==> src/rtl/ternary_word_alu.sv <==
// ---------------------------------------------------------------------------
// ternary_word_alu
//   Ternary ALU for WIDTH-trit words. Trits are 2-bit codes (00=0, 01=1,
//   10=2, 11=invalid); trit i sits at bits [2i+1:2i], trit 0 is the LSB.
//   Per-trit ops (MIN/MAX/ANY/CONS/NEG) finish in one edge. ADD is a serial
//   base-3 adder that handles STEP trits per cycle, LSB chunk first.
//   Only one transaction is in flight at a time.
//
//   Optional build macro: TERNARY_INVCHK_EN
//     defined   - any 11 trit in a used operand gives err=1, result=0
//     undefined - code 11 is read as 2 and err flags reserved opcodes only
//
// Ports
//   clk, rst_n           clock (rising edge), asynchronous active-low reset
//   in_valid / in_ready  operand handshake; in_ready is high only in IDLE
//   op[2:0]              000 MIN, 001 MAX, 010 ANY, 011 CONS, 100 ADD,
//                        101 NEG, 11x reserved
//   a, b [2*WIDTH-1:0]   operands (b is ignored by NEG)
//   out_valid/out_ready  result handshake
//   result               result word
//   carry_out            final ADD carry, 0 for other ops
//   err                  reserved opcode or invalid trit
// ---------------------------------------------------------------------------
`timescale 1ns/1ps
module ternary_word_alu #(
  parameter int WIDTH = 8,
  parameter int STEP  = 2
) (
  input  logic               clk,
  input  logic               rst_n,
  input  logic               in_valid,
  output logic               in_ready,
  input  logic [2:0]         op,
  input  logic [2*WIDTH-1:0] a,
  input  logic [2*WIDTH-1:0] b,
  output logic               out_valid,
  input  logic               out_ready,
  output logic [2*WIDTH-1:0] result,
  output logic               carry_out,
  output logic               err
);

  if (WIDTH < 1 || STEP < 1 || (WIDTH % STEP) != 0) begin : g_bad_cfg
    $error("ternary_word_alu: WIDTH must be a positive multiple of STEP");
  end

  localparam int NCH = WIDTH / STEP;
  localparam int CW  = (NCH > 1) ? $clog2(NCH) : 1;
  localparam logic [CW-1:0] LAST = CW'(NCH - 1);

  localparam logic [2:0] OP_MIN  = 3'b000;
  localparam logic [2:0] OP_MAX  = 3'b001;
  localparam logic [2:0] OP_ANY  = 3'b010;
  localparam logic [2:0] OP_CONS = 3'b011;
  localparam logic [2:0] OP_ADD  = 3'b100;
  localparam logic [2:0] OP_NEG  = 3'b101;

  typedef enum logic [1:0] {S_IDLE, S_ADD_RUN, S_DONE} state_e;

  state_e               state_q, state_d;
  logic [2*WIDTH-1:0]   a_q, a_d, b_q, b_d, sum_q, sum_d, res_q, res_d;
  logic                 carry_q, carry_d, cout_q, cout_d, err_q, err_d;
  logic [CW-1:0]        cnt_q, cnt_d;
  logic                 rsv, inv;
  logic [2*STEP:0]      chunk;
  logic [2*WIDTH-1:0]   sum_nx;

  function automatic logic [1:0] fix_trit(input logic [1:0] t);
    return (t == 2'b11) ? 2'b10 : t;
  endfunction

  function automatic logic [2*WIDTH-1:0] fix_word(input logic [2*WIDTH-1:0] w);
    logic [2*WIDTH-1:0] r;
    r = '0;
    for (int i = 0; i < WIDTH; i++) r[2*i+:2] = fix_trit(w[2*i+:2]);
    return r;
  endfunction

`ifdef TERNARY_INVCHK_EN
  function automatic logic has_inv(input logic [2*WIDTH-1:0] w);
    logic f;
    f = 1'b0;
    for (int i = 0; i < WIDTH; i++) f = f | (w[2*i+:2] == 2'b11);
    return f;
  endfunction
`endif

  // Inputs are already decoded to 0..2, so plain unsigned compares work.
  function automatic logic [1:0] trit_op(input logic [2:0] o, input logic [1:0] x,
                                         input logic [1:0] y);
    logic [2:0] s;
    logic [1:0] r;
    s = {1'b0, x} + {1'b0, y};
    r = 2'd0;
    case (o)
      OP_MIN:  r = (x < y) ? x : y;
      OP_MAX:  r = (x > y) ? x : y;
      // clamp(x+y-1, 0, 2)
      OP_ANY:  r = (s <= 3'd1) ? 2'd0 : ((s >= 3'd3) ? 2'd2 : 2'd1);
      OP_CONS: r = (x == y) ? x : 2'd1;
      OP_NEG:  r = 2'd2 - x;
      default: r = 2'd0;
    endcase
    return r;
  endfunction

  function automatic logic [2*WIDTH-1:0] word_op(input logic [2:0] o,
                                                 input logic [2*WIDTH-1:0] x,
                                                 input logic [2*WIDTH-1:0] y);
    logic [2*WIDTH-1:0] r;
    r = '0;
    for (int i = 0; i < WIDTH; i++) r[2*i+:2] = trit_op(o, x[2*i+:2], y[2*i+:2]);
    return r;
  endfunction

  // Ripple base-3 add of one STEP-trit chunk; returns {carry, digits}.
  function automatic logic [2*STEP:0] add_chunk(input logic [2*STEP-1:0] x,
                                                input logic [2*STEP-1:0] y,
                                                input logic cin);
    logic             c;
    logic [2:0]       s;
    logic [2*STEP-1:0] d;
    c = cin;
    d = '0;
    for (int i = 0; i < STEP; i++) begin
      s = {1'b0, x[2*i+:2]} + {1'b0, y[2*i+:2]} + {2'b00, c};
      if (s >= 3'd3) begin
        d[2*i+:2] = 2'(s - 3'd3);
        c = 1'b1;
      end else begin
        d[2*i+:2] = s[1:0];
        c = 1'b0;
      end
    end
    return {c, d};
  endfunction

  assign rsv = (op[2:1] == 2'b11);

  always_comb begin
`ifdef TERNARY_INVCHK_EN
    inv = !rsv && (has_inv(a) || ((op != OP_NEG) && has_inv(b)));
`else
    inv = 1'b0;
`endif
  end

  // Operands shift right one chunk per cycle so the adder always reads the
  // low chunk; finished digits enter sum_q from the top, so after NCH
  // chunks sum_q holds the whole word in place.
  assign chunk = add_chunk(a_q[2*STEP-1:0], b_q[2*STEP-1:0], carry_q);

  if (STEP == WIDTH) begin : g_sum_full
    assign sum_nx = chunk[2*STEP-1:0];
  end else begin : g_sum_part
    assign sum_nx = {chunk[2*STEP-1:0], sum_q[2*WIDTH-1:2*STEP]};
  end

  // ---- FSM: state register ----
  always_ff @(posedge clk or negedge rst_n) begin
    if (!rst_n) state_q <= S_IDLE;
    else        state_q <= state_d;
  end

  // ---- FSM: next state ----
  always_comb begin
    state_d = state_q;
    case (state_q)
      S_IDLE:    if (in_valid) state_d = ((op == OP_ADD) && !inv) ? S_ADD_RUN : S_DONE;
      S_ADD_RUN: if (cnt_q == LAST) state_d = S_DONE;
      S_DONE:    if (out_ready) state_d = S_IDLE;
      default:   state_d = S_IDLE;
    endcase
  end

  // ---- FSM: outputs ----
  always_comb begin
    in_ready  = (state_q == S_IDLE);
    out_valid = (state_q == S_DONE);
  end

  // ---- datapath next state ----
  always_comb begin
    a_d     = a_q;
    b_d     = b_q;
    sum_d   = sum_q;
    carry_d = carry_q;
    cnt_d   = cnt_q;
    res_d   = res_q;
    cout_d  = cout_q;
    err_d   = err_q;
    case (state_q)
      S_IDLE: begin
        if (in_valid) begin
          if ((op == OP_ADD) && !inv) begin
            a_d     = fix_word(a);
            b_d     = fix_word(b);
            carry_d = 1'b0;
            cnt_d   = '0;
          end else begin
            res_d  = (rsv || inv) ? '0 : word_op(op, fix_word(a), fix_word(b));
            cout_d = 1'b0;
            err_d  = rsv || inv;
          end
        end
      end
      S_ADD_RUN: begin
        a_d     = a_q >> (2*STEP);
        b_d     = b_q >> (2*STEP);
        sum_d   = sum_nx;
        carry_d = chunk[2*STEP];
        cnt_d   = cnt_q + 1'b1;
        if (cnt_q == LAST) begin
          res_d  = sum_nx;
          cout_d = chunk[2*STEP];
          err_d  = 1'b0;
        end
      end
      default: ;
    endcase
  end

  // ---- datapath registers ----
  always_ff @(posedge clk or negedge rst_n) begin
    if (!rst_n) begin
      a_q     <= '0;
      b_q     <= '0;
      sum_q   <= '0;
      carry_q <= 1'b0;
      cnt_q   <= '0;
      res_q   <= '0;
      cout_q  <= 1'b0;
      err_q   <= 1'b0;
    end else begin
      a_q     <= a_d;
      b_q     <= b_d;
      sum_q   <= sum_d;
      carry_q <= carry_d;
      cnt_q   <= cnt_d;
      res_q   <= res_d;
      cout_q  <= cout_d;
      err_q   <= err_d;
    end
  end

  assign result    = res_q;
  assign carry_out = cout_q;
  assign err       = err_q;

endmodule

==> config.mk <==
export PLATFORM = ihp-sg13g2
export DESIGN_NAME = ternary_word_alu
export DESIGN_NICKNAME = d
export VERILOG_FILES = /design/src/rtl/ternary_word_alu.sv
export SDC_FILE = /design/constraint.sdc
export NUM_CORES = 1
export LEC_CHECK = 0
export ABC_AREA = 0
export BUFFER_PORTS_ARGS = -buffer_cell sg13g2_buf_2
export CAP_MARGIN = 20
export CORE_ASPECT_RATIO = 0.6
export CORE_MARGIN = 20
export CORE_UTILIZATION = 60
export CTS_CLUSTER_DIAMETER = 120
export CTS_CLUSTER_SIZE = 8
export DETAILED_ROUTE_END_ITERATION = 7
export PLACE_DENSITY = 0.89
export SLEW_MARGIN = 10
export SYNTH_ARGS = -nofsm -noshare
export SYNTH_HDL_FRONTEND = slang
export SYNTH_SLANG_ARGS = --single-unit
==> constraint.sdc <==
create_clock -name clk -period 2.05 [get_ports clk]
set_input_delay 0.205 -clock clk [delete_from_list [all_inputs] [get_ports clk]]
set_output_delay 0.205 -clock clk [all_outputs]
set_load 0.02 [all_outputs]
==> impl_metrics.prom, run 1 <==
# TYPE chip_impl_metric gauge
chip_impl_metric{name="relSlewSlack",unit="%"} 84.2
chip_impl_metric{name="core",unit="µm²"} 14200
chip_impl_metric{name="synth_seq_cells",unit=""} 67
chip_impl_metric{name="design.die.area",unit="µm²"} 26500
chip_impl_metric{name="finish.net_count",unit=""} 764
chip_impl_metric{name="start_util",unit="%"} 62.4
chip_impl_metric{name="synth-seq-area-share",unit="%"} 36.9
chip_impl_metric{name="syn-num-nets",unit=""} 688
chip_impl_metric{name="wire_length_of_the_first_global_routing_pass",unit="mm"} 33.0
chip_impl_metric{name="clkTransAtPathRegs",unit="ps"} 30
chip_impl_metric{name="cts-hold-fix-buffers",unit=""} 0
chip_impl_metric{name="cp_max_fo",unit=""} 8
chip_impl_metric{name="finClkSkew",unit="ps"} 13.6
chip_impl_metric{name="port_buffers",unit=""} 58
chip_impl_metric{name="tightestPinTransition",unit="ps"} 395
chip_impl_metric{name="die_h",unit="µm"} 134
chip_impl_info{name="cts.root.buffer_cell",value="buf_8"} 1
chip_impl_info{name="crit_path_cell_trace",value="nand2b_1 > nor2_1 > a21oi_2 > buf_1 > buf_1 > a21oi_1 > a22oi_1"} 1
chip_impl_metric{name="num_tap_cells",unit=""} 0
chip_impl_metric{name="globalRouteOverflowTotal",unit=""} 0
chip_impl_info{name="run_status",value="complete, but fails checks"} 1
chip_impl_metric{name="crit_path_max_incr_delay",unit="ps"} 280
chip_impl_metric{name="layout_worst_path_cycle_share",unit="%"} 74.5
chip_impl_info{name="cp-start-kind",value="flip-flop"} 1
chip_impl_metric{name="first_iter_violations",unit=""} 523
chip_impl_metric{name="minimum_setup_slack_in_the_final_design",unit="ps"} 523
chip_impl_metric{name="clock_sinks",unit=""} 67
chip_impl_metric{name="drv_fanout",unit=""} 1
chip_impl_metric{name="finalSetupViolations",unit=""} 0
chip_impl_info{name="topmost_layer_with_routed_signal_wires",value="Metal5"} 1
chip_impl_info{name="crit_path_top_delay_cell",value="dfrbpq_1"} 1
chip_impl_metric{name="critPathArrivalTime",unit="ps"} 1690
chip_impl_metric{name="layout_min_cycle_time",unit="ps"} 1530
chip_impl_metric{name="post_synth_inst_count",unit=""} 649
chip_impl_metric{name="post-dp-hpwl",unit="mm"} 17.1
chip_impl_metric{name="gp_congestion",unit=""} 0.547
chip_impl_metric{name="wirelength",unit="mm"} 21.7
chip_impl_metric{name="maximum_number_of_pins_on_one_net_before_global_route_repair",unit=""} 17
chip_impl_metric{name="netlist_area",unit="µm²"} 8890
chip_impl_metric{name="firstDrtPassIters",unit=""} 5
chip_impl_info{name="tritoncts",value="done"} 1
chip_impl_info{name="grt_setup_unrepaired",value="false"} 1
chip_impl_metric{name="hold_viol",unit=""} 0
chip_impl_metric{name="drv_cap",unit=""} 0
chip_impl_metric{name="detail_route.vias_per_cell",unit=""} 7.02
chip_impl_metric{name="ys_warn_count",unit=""} 1
chip_impl_metric{name="final_max_slew_viol_count",unit=""} 0
chip_impl_metric{name="number_of_cells_upsized_or_downsized_after_cts",unit=""} 0
chip_impl_metric{name="wl_metal3",unit="mm"} 10.8
chip_impl_metric{name="ir_drop",unit="V"} 0.0121
chip_impl_info{name="worstSetupEndpointType",value="flip-flop"} 1
chip_impl_metric{name="chipWidth",unit="µm"} 197
chip_impl_info{name="most_frequent_cell_on_critical_path",value="buf_1"} 1
chip_impl_metric{name="row_count",unit=""} 24
chip_impl_info{name="timing_worst_setup_path_type",value="flip-flop to flip-flop"} 1
chip_impl_metric{name="dp_slack",unit="ps"} 516
chip_impl_info{name="violations",value="fanout limit"} 1
chip_impl_metric{name="route.antenna.remaining_nets",unit=""} 0
chip_impl_metric{name="htree_levels",unit=""} 4
chip_impl_info{name="yosysTopAreaCell",value="dfrbpq_1"} 1
chip_impl_metric{name="timing.critical_path.required",unit="ps"} 2210
chip_impl_metric{name="r2r_setup_slack",unit="ps"} 520
chip_impl_metric{name="clock_tree.buffer_depth",unit=""} 2
chip_impl_metric{name="static-leakage-power",unit="nW"} 334
chip_impl_metric{name="drt_drc_violations_left",unit=""} 0
chip_impl_info{name="yosys_most_used_dff",value="dfrbpq_1"} 1
chip_impl_metric{name="number_of_global_route_vias_before_repair",unit=""} 4960
chip_impl_metric{name="routed-via-count",unit=""} 5168
chip_impl_metric{name="route.detailed.wl_per_inst",unit="µm"} 29.5
chip_impl_metric{name="power-per-cell-area",unit="nW/µm²"} 596
chip_impl_metric{name="setup_tns",unit="ps"} 0
chip_impl_info{name="synth_top_cells_by_count",value="97 x o21ai_1, 70 x nand2_1, 67 x dfrbpq_1"} 1
chip_impl_metric{name="multi_input_comb_area",unit="µm²"} 4720
chip_impl_metric{name="wl_metal4",unit="mm"} 1.54
chip_impl_info{name="holdCritPathClass",value="input pin to flip-flop"} 1
chip_impl_metric{name="postSynthAreaPerCell",unit="µm²"} 13.7
chip_impl_info{name="synthMostInstantiatedCell",value="o21ai_1"} 1
chip_impl_metric{name="fillers",unit=""} 664
chip_impl_metric{name="synth_largest_type_area_fraction",unit="%"} 36.9
chip_impl_metric{name="antennaDiodeCount",unit=""} 0
chip_impl_metric{name="synthDistinctLibCells",unit=""} 39
chip_impl_metric{name="clkLatencyLatePin",unit="ps"} 300
chip_impl_metric{name="timing.fmax",unit="MHz"} 655
chip_impl_metric{name="ff_latch_area",unit="µm²"} 3280
chip_impl_metric{name="cts_made_buffers",unit=""} 17
chip_impl_metric{name="final_layout_size_suffix_gt1_share",unit="%"} 12.0
chip_impl_metric{name="antenna_found_initial",unit=""} 0
chip_impl_metric{name="io_pins",unit=""} 59
chip_impl_metric{name="wl_metal2",unit="mm"} 9.14
chip_impl_info{name="synth_top_cells_by_area",value="dfrbpq_1 37%, o21ai_1 9.9%, nand2_1 5.7%"} 1
chip_impl_metric{name="grt_resource_usage_total",unit="%"} 11.0
chip_impl_info{name="crit_family",value="buffers and inverters"} 1
chip_impl_metric{name="syn_to_final_growth",unit="%"} 12.5
chip_impl_metric{name="critPathBufInv",unit=""} 2
chip_impl_metric{name="cts_post_setup_buffers_inserted",unit=""} 0
==> area by class of cell <==
cell class / count / area share (%)
Clock buffer: 17 / 7.50
Clock inverter: 13 / 0.708
Inverter: 33 / 1.80
Multi-Input combinational cell: 484 / 47.2
Sequential cell: 67 / 32.8
Timing Repair Buffer: 122 / 9.91
==> flip-flops by register name (all words and copies together), names as in the netlist <==
signal / flops
a_q: 16
b_q: 16
carry_out: 1
carry_q: 1
cnt_q: 2
err: 1
result: 16
state_q: 2
sum_q: 12
==> cell families after synthesis <==
group | count (synthesis) | synth area share [%]
muxes | 20 | 4.10
xor gates and xnor gates | 3 | 0.490
and+or+nand+nor | 255 | 25.3
buffers and inverters | 98 | 9.94
AOI/OAI and AO/OA | 206 | 23.2
DFF | 67 | 36.9
==> cells in the final DEF (no fill, tap or decap) <==
| cell type | n |
|---|---|
| or3_1 | 3 |
| nor3_2 | 1 |
| buf_16 | 16 |
| buf_8 | 1 |
| nand2b_1 | 23 |
| nand4_1 | 6 |
| or4_1 | 2 |
| xor2_1 | 1 |
| xnor2_1 | 2 |
| nand3_1 | 14 |
| nor4_2 | 1 |
| nand2_1 | 70 |
| a221oi_1 | 15 |
| mux2_2 | 1 |
| buf_1 | 64 |
| and4_1 | 1 |
| nor2_1 | 35 |
| nor2b_2 | 1 |
| and2_1 | 21 |
| nor2_2 | 2 |
| mux2_1 | 19 |
| a21o_1 | 17 |
| a21oi_2 | 3 |
| nor2b_1 | 17 |
| nor4_1 | 8 |
| or4_2 | 1 |
| nand2b_2 | 1 |
| nor3_1 | 25 |
| o21ai_1 | 97 |
| and3_1 | 1 |
| dfrbpq_1 | 67 |
| or2_1 | 12 |
| and2_2 | 1 |
| buf_2 | 58 |
| inv_1 | 46 |
| a21oi_1 | 55 |
| or2_2 | 1 |
| nand3b_1 | 8 |
| a22oi_1 | 19 |
==> power breakdown <==
group / switching (mW) / total, mW / internal (mW)
sequential: 0.278 / 2.81 / 2.54
clock: 0.495 / 1.68 / 1.19
combinational: 0.886 / 1.47 / 0.580
total: 1.66 / 5.96 / 4.30
==> worst register-to-register path, stage by stage, from the launching register on <==
cell and delay, ps:
dfrbpq_1 280, nand2b_1 190, nor2_1 90, a21oi_2 180
buf_1 200, buf_1 240, a21oi_1 110, a22oi_1 100
==> layer usage <==
metal,vias up,track usage [%]
Metal4,30,0.605
Metal5,-,0.289
Metal3,329,19.4
Metal1,2461,-
Metal2,2348,24.3
==> through the flow <==
stage	area [µm²]	hold slack (ps)	instances	total power [mW]	utilization, %
3_5_place_dp	9180	275	706	4.25	64.4
4_1_cts	10000	110	736	5.95	70.2
5_1_grt	10000	84.2	736	6.20	70.2
2_1_floorplan	8890	263	649	3.83	-
3_3_place_gp	9180	271	706	4.17	64.4
6_report	10000	121	736	5.96	70.2
==> final timing paths <==
kind                                  from          to  cells after the start
worst min-delay path             out_ready  state_q[1]                      3
worst max-delay path            state_q[1]   result[6]                      7
min in group asynchronous            rst_n     carry_q                      1
worst max register to register  state_q[1]   result[6]                      7
worst min register to register         err         err                      2
max in group asynchronous            rst_n     a_q[11]                      3
Power figures use the tool's default switching activity.
==> run 2: changes to the inputs <==
--- a/config.mk
+++ b/config.mk
@@ -5,16 +5,16 @@
 export SDC_FILE = /design/constraint.sdc
 export NUM_CORES = 1
 export LEC_CHECK = 0
-export ABC_AREA = 0
+export ABC_AREA = 1
 export BUFFER_PORTS_ARGS = -buffer_cell sg13g2_buf_2
 export CAP_MARGIN = 20
 export CORE_ASPECT_RATIO = 0.6
 export CORE_MARGIN = 20
-export CORE_UTILIZATION = 60
+export CORE_UTILIZATION = 53
 export CTS_CLUSTER_DIAMETER = 120
 export CTS_CLUSTER_SIZE = 8
 export DETAILED_ROUTE_END_ITERATION = 7
-export PLACE_DENSITY = 0.89
+export PLACE_DENSITY = 0.85
 export SLEW_MARGIN = 10
 export SYNTH_ARGS = -nofsm -noshare
 export SYNTH_HDL_FRONTEND = slang
==> constraint.sdc (replaced) <==
create_clock -name clk -period 1.3 [get_ports clk]
set_input_delay 0.13 -clock clk [delete_from_list [all_inputs] [get_ports clk]]
set_output_delay 0.13 -clock clk [all_outputs]
set_load 0.02 [all_outputs]
==> run 2 against run 1 <==
The run ends with fanout limit, setup timing unresolved. Area after synthesis is 15% lower. Register-to-register slack worse by 620 ps. Sequential power is 56% higher. Combinational power is 120% higher. Flip-flop and latch count stayed put. Critical path type unchanged. Largest cell class unchanged.
==> impl_metrics.prom, run 2 <==
# TYPE chip_impl_metric gauge
chip_impl_info{name="run_status",value="complete, but fails checks"} 1
chip_impl_info{name="violations",value="fanout limit, setup timing"} 1
chip_impl_metric{name="routed-via-count",unit=""} 4563
chip_impl_info{name="synth_top_cells_by_count",value="95 x nand2_1, 88 x inv_1, 72 x o21ai_1"} 1
chip_impl_info{name="most-common-layout-cells",value="101 x inv_1, 90 x nand2_1, 72 x o21ai_1"} 1
chip_impl_metric{name="wire_length_of_the_first_global_routing_pass",unit="mm"} 28.6
chip_impl_info{name="yosys_most_used_dff",value="dfrbpq_1"} 1
chip_impl_metric{name="first_iter_violations",unit=""} 322
chip_impl_metric{name="totalPowerFinal",unit="mW"} 10.2
chip_impl_metric{name="multi_input_comb_area",unit="µm²"} 3600
chip_impl_info{name="r2r_end",value="sum_q[15]"} 1
chip_impl_metric{name="num_tap_cells",unit=""} 0
chip_impl_metric{name="detail_route.vias_per_cell",unit=""} 6.28
chip_impl_metric{name="drv_fanout",unit=""} 1
chip_impl_metric{name="grtUsagemetal2",unit="%"} 23.4
chip_impl_metric{name="netlist_area",unit="µm²"} 7570
chip_impl_metric{name="final_core_utilization",unit="%"} 70.0
chip_impl_metric{name="core",unit="µm²"} 13400
chip_impl_info{name="yosysTopAreaCell",value="dfrbpq_1"} 1
chip_impl_metric{name="final_max_slew_viol_count",unit=""} 0
chip_impl_metric{name="cts-hold-fix-buffers",unit=""} 0
chip_impl_metric{name="hold_viol",unit=""} 0
chip_impl_info{name="holdCritStartpoint",value="out_ready"} 1
chip_impl_metric{name="grt_resource_usage_total",unit="%"} 9.87
chip_impl_metric{name="htree_levels",unit=""} 4
chip_impl_metric{name="finalSetupViolations",unit=""} 5
chip_impl_metric{name="critical_path_cell_count",unit=""} 12
chip_impl_metric{name="maximum_number_of_pins_on_one_net_before_global_route_repair",unit=""} 17
chip_impl_metric{name="finClkSkew",unit="ps"} 9.98
chip_impl_metric{name="fillers",unit=""} 657
chip_impl_metric{name="r2r_setup_slack",unit="ps"} -90
chip_impl_metric{name="firstDrtPassIters",unit=""} 4
chip_impl_info{name="grt_setup_unrepaired",value="true"} 1
chip_impl_metric{name="post-dp-hpwl",unit="mm"} 14.6
chip_impl_metric{name="drv_cap",unit=""} 0
chip_impl_metric{name="start_util",unit="%"} 56.5
chip_impl_metric{name="port_buffers",unit=""} 58
chip_impl_metric{name="layout_min_cycle_time",unit="ps"} 1390
chip_impl_metric{name="synth_compound_area_share",unit="%"} 18.8
chip_impl_info{name="dominant_combinational_cell_family_by_area_after_synthesis",value="simple AND/OR/NAND/NOR gates"} 1
chip_impl_metric{name="critPathArrivalTime",unit="ps"} 1550
chip_impl_metric{name="critPathBufInv",unit=""} 1
chip_impl_metric{name="design.die.area",unit="µm²"} 25800
chip_impl_metric{name="grt_util_metal4",unit="%"} 0.293
chip_impl_metric{name="synthSimpleGateAreaFrac",unit="%"} 26.6
chip_impl_info{name="regToRegStartpoint",value="a_q[0]"} 1
chip_impl_metric{name="die_h",unit="µm"} 133
chip_impl_metric{name="crit_path_max_incr_delay",unit="ps"} 210
chip_impl_metric{name="synth-seq-area-share",unit="%"} 43.3
chip_impl_metric{name="globalRouteOverflowTotal",unit=""} 0
chip_impl_metric{name="clock_tree.buffer_depth",unit=""} 2
chip_impl_info{name="synth_top_cells_by_area",value="dfrbpq_1 43%, nand2_1 9.1%, o21ai_1 8.6%"} 1
chip_impl_metric{name="static-leakage-power",unit="nW"} 316
chip_impl_metric{name="finish.net_count",unit=""} 755
chip_impl_metric{name="final_layout_size_suffix_gt1_share",unit="%"} 17.7
chip_impl_info{name="layout.cells.most_common",value="inv_1"} 1
chip_impl_metric{name="cts_made_buffers",unit=""} 17
chip_impl_metric{name="synthDistinctLibCells",unit=""} 30
chip_impl_metric{name="yosys-mux-area-fraction",unit="%"} 0.719
chip_impl_metric{name="post_synth_inst_count",unit=""} 583
chip_impl_metric{name="synth_largest_type_area_fraction",unit="%"} 43.3
chip_impl_metric{name="ff_latch_area",unit="µm²"} 3290
chip_impl_info{name="cp-start-kind",value="flip-flop"} 1
chip_impl_metric{name="antenna_found_initial",unit=""} 0
chip_impl_metric{name="route.antenna.remaining_nets",unit=""} 0
chip_impl_metric{name="globalRoutemetal3Util",unit="%"} 16.5
chip_impl_info{name="crit_family",value="simple AND/OR/NAND/NOR gates"} 1
chip_impl_metric{name="worst_reg_to_reg_path_cell_count",unit=""} 12
chip_impl_metric{name="antennaDiodeCount",unit=""} 0
chip_impl_metric{name="row_count",unit=""} 23
chip_impl_metric{name="tightestPinTransition",unit="ps"} 270
chip_impl_metric{name="placed_area",unit="µm²"} 8370
chip_impl_metric{name="clkTransAtPathRegs",unit="ps"} 30
chip_impl_info{name="most_frequent_cell_on_critical_path",value="nand2_2"} 1
chip_impl_info{name="synthMostInstantiatedCell",value="nand2_1"} 1
chip_impl_info{name="holdCritPathClass",value="input pin to flip-flop"} 1
chip_impl_info{name="crit_path_top_delay_cell",value="dfrbpq_2"} 1
chip_impl_info{name="tritoncts",value="done"} 1
chip_impl_metric{name="cp_max_fo",unit=""} 4
chip_impl_metric{name="postSynthAreaPerCell",unit="µm²"} 13.0
chip_impl_metric{name="layout_worst_path_cycle_share",unit="%"} 107
chip_impl_info{name="global_route_hottest_layer",value="Metal2"} 1
chip_impl_info{name="endpoint_of_the_worst_hold_timing_path",value="state_q[1]"} 1
chip_impl_metric{name="clock_sinks",unit=""} 67
chip_impl_metric{name="syn-num-nets",unit=""} 622
chip_impl_metric{name="power-per-cell-area",unit="nW/µm²"} 1090
chip_impl_metric{name="ir_drop",unit="V"} 0.0153
chip_impl_metric{name="gp_congestion",unit=""} 0.534
chip_impl_metric{name="drt_drc_violations_left",unit=""} 0
chip_impl_metric{name="timing.hold.ws",unit="ps"} 23.6
chip_impl_metric{name="io_pins",unit=""} 59
chip_impl_info{name="cts.root.buffer_cell",value="buf_8"} 1
chip_impl_metric{name="wirelength",unit="mm"} 18.8
chip_impl_metric{name="number_of_global_route_vias_before_repair",unit=""} 4367
chip_impl_metric{name="syn_to_final_growth",unit="%"} 23.8
chip_impl_info{name="timing_worst_setup_path_type",value="flip-flop to flip-flop"} 1
chip_impl_info{name="worstSetupEndpointType",value="flip-flop"} 1
chip_impl_metric{name="chipWidth",unit="µm"} 194
chip_impl_metric{name="synth_xor_area_share",unit="%"} 0.958
chip_impl_info{name="crit_path_cell_trace",value="nor2_2 > o21ai_1 > nand2_2 > and2_2 > nand2_2 > nand2_2 > buf_1 > nand3_1 > nand2_1 > a21oi_2 > nand2_2 > o21ai_1"} 1
chip_impl_metric{name="timing.critical_path.required",unit="ps"} 1460
chip_impl_metric{name="minimum_setup_slack_in_the_final_design",unit="ps"} -94.2
chip_impl_metric{name="ys_warn_count",unit=""} 1
chip_impl_metric{name="route.detailed.wl_per_inst",unit="µm"} 25.9
chip_impl_metric{name="worstHoldPathCells",unit=""} 3
chip_impl_metric{name="finalInstanceArea",unit="µm²"} 9380
chip_impl_metric{name="timing.fmax",unit="MHz"} 717
chip_impl_metric{name="synth_seq_cells",unit=""} 67
chip_impl_metric{name="clkLatencyLatePin",unit="ps"} 300
chip_impl_metric{name="relSlewSlack",unit="%"} 89.2
==> run 2: cell types whose count changed in the layout (fill, tap and decap cells not counted), sizes merged, moves of 13 or more <==
cell,delta
mux2,-17
nand3,+24
nor3,-19
or2,-13
o21ai,-25
inv,+57
buf,+15
a221oi,-14
nor2,+28
and2,-20
nand2,+34
==> run 2: worst max-delay path by stage <==
stage	from	endpoint	slack [ps]
4_1_cts	a_q[0]	carry_out	0.7
3_3_place_gp	b_q[0]	carry_out	50
2_1_floorplan	a_q[0]	carry_out	120
6_report	a_q[0]	sum_q[15]	-90
3_5_place_dp	a_q[0]	carry_out	-80
5_1_grt	a_q[0]	sum_q[15]	-160
==> run 2: what timing repair did <==
item                       in CTS  in global routing
pin swaps                       3                  7
resized for setup               7                 12
setup endpoints to repair       5                 17
setup buffers                  10                  6
==> run 2: per-layer routing <==
metal	up-vias	share of wire (%)	wire, µm
Metal2	2051	47	8850
Metal5	-	0	0
Metal1	2237	-	-
Metal4	0	7.4	1390
Metal3	275	46	8610
==> run 2: area by class of cell <==
cell class | count | area share, %
clock buffers | 17 | 7.99
clock inverters | 13 | 0.755
inverters | 90 | 5.26
multi-input cells | 403 | 38.4
flip-flops and latches | 67 | 35.1
repair buffers | 137 | 12.5
==> run 2: cells by family after synthesis <==
logic type	Yosys count
AO/OA/AOI/OAI	150
XOR/XNOR	5
buffers and inverters	113
flip-flops	67
multiplexers	3
AND/OR/NAND/NOR	245
==> run 2: worst register-to-register path, stage delays in order (launching register included) <==
cell and delay [ps]:
dfrbpq_2 210, nor2_2 50, o21ai_1 160, nand2_2 100
and2_2 120, nand2_2 60, nand2_2 80, buf_1 90
nand3_1 40, nand2_1 120, a21oi_2 100, nand2_2 80
o21ai_1 60
==> run 2: through the flow <==
stage	setup TNS [ps]	worst slack, ps	instances
6_report	-310	-94.2	727
5_1_grt	-830	-159	727
4_1_cts	0	0.683	721
3_5_place_dp	-207	-78.3	681
3_3_place_gp	0	52.6	681
2_1_floorplan	0	124	583
==> run 2: where the power goes <==
group          total [mW]  internal [mW]  switching (mW)
logic                3.17           1.25            1.92
registers            4.37           4.03           0.339
clock network        2.65           1.87           0.780
total                10.2           7.15            3.03
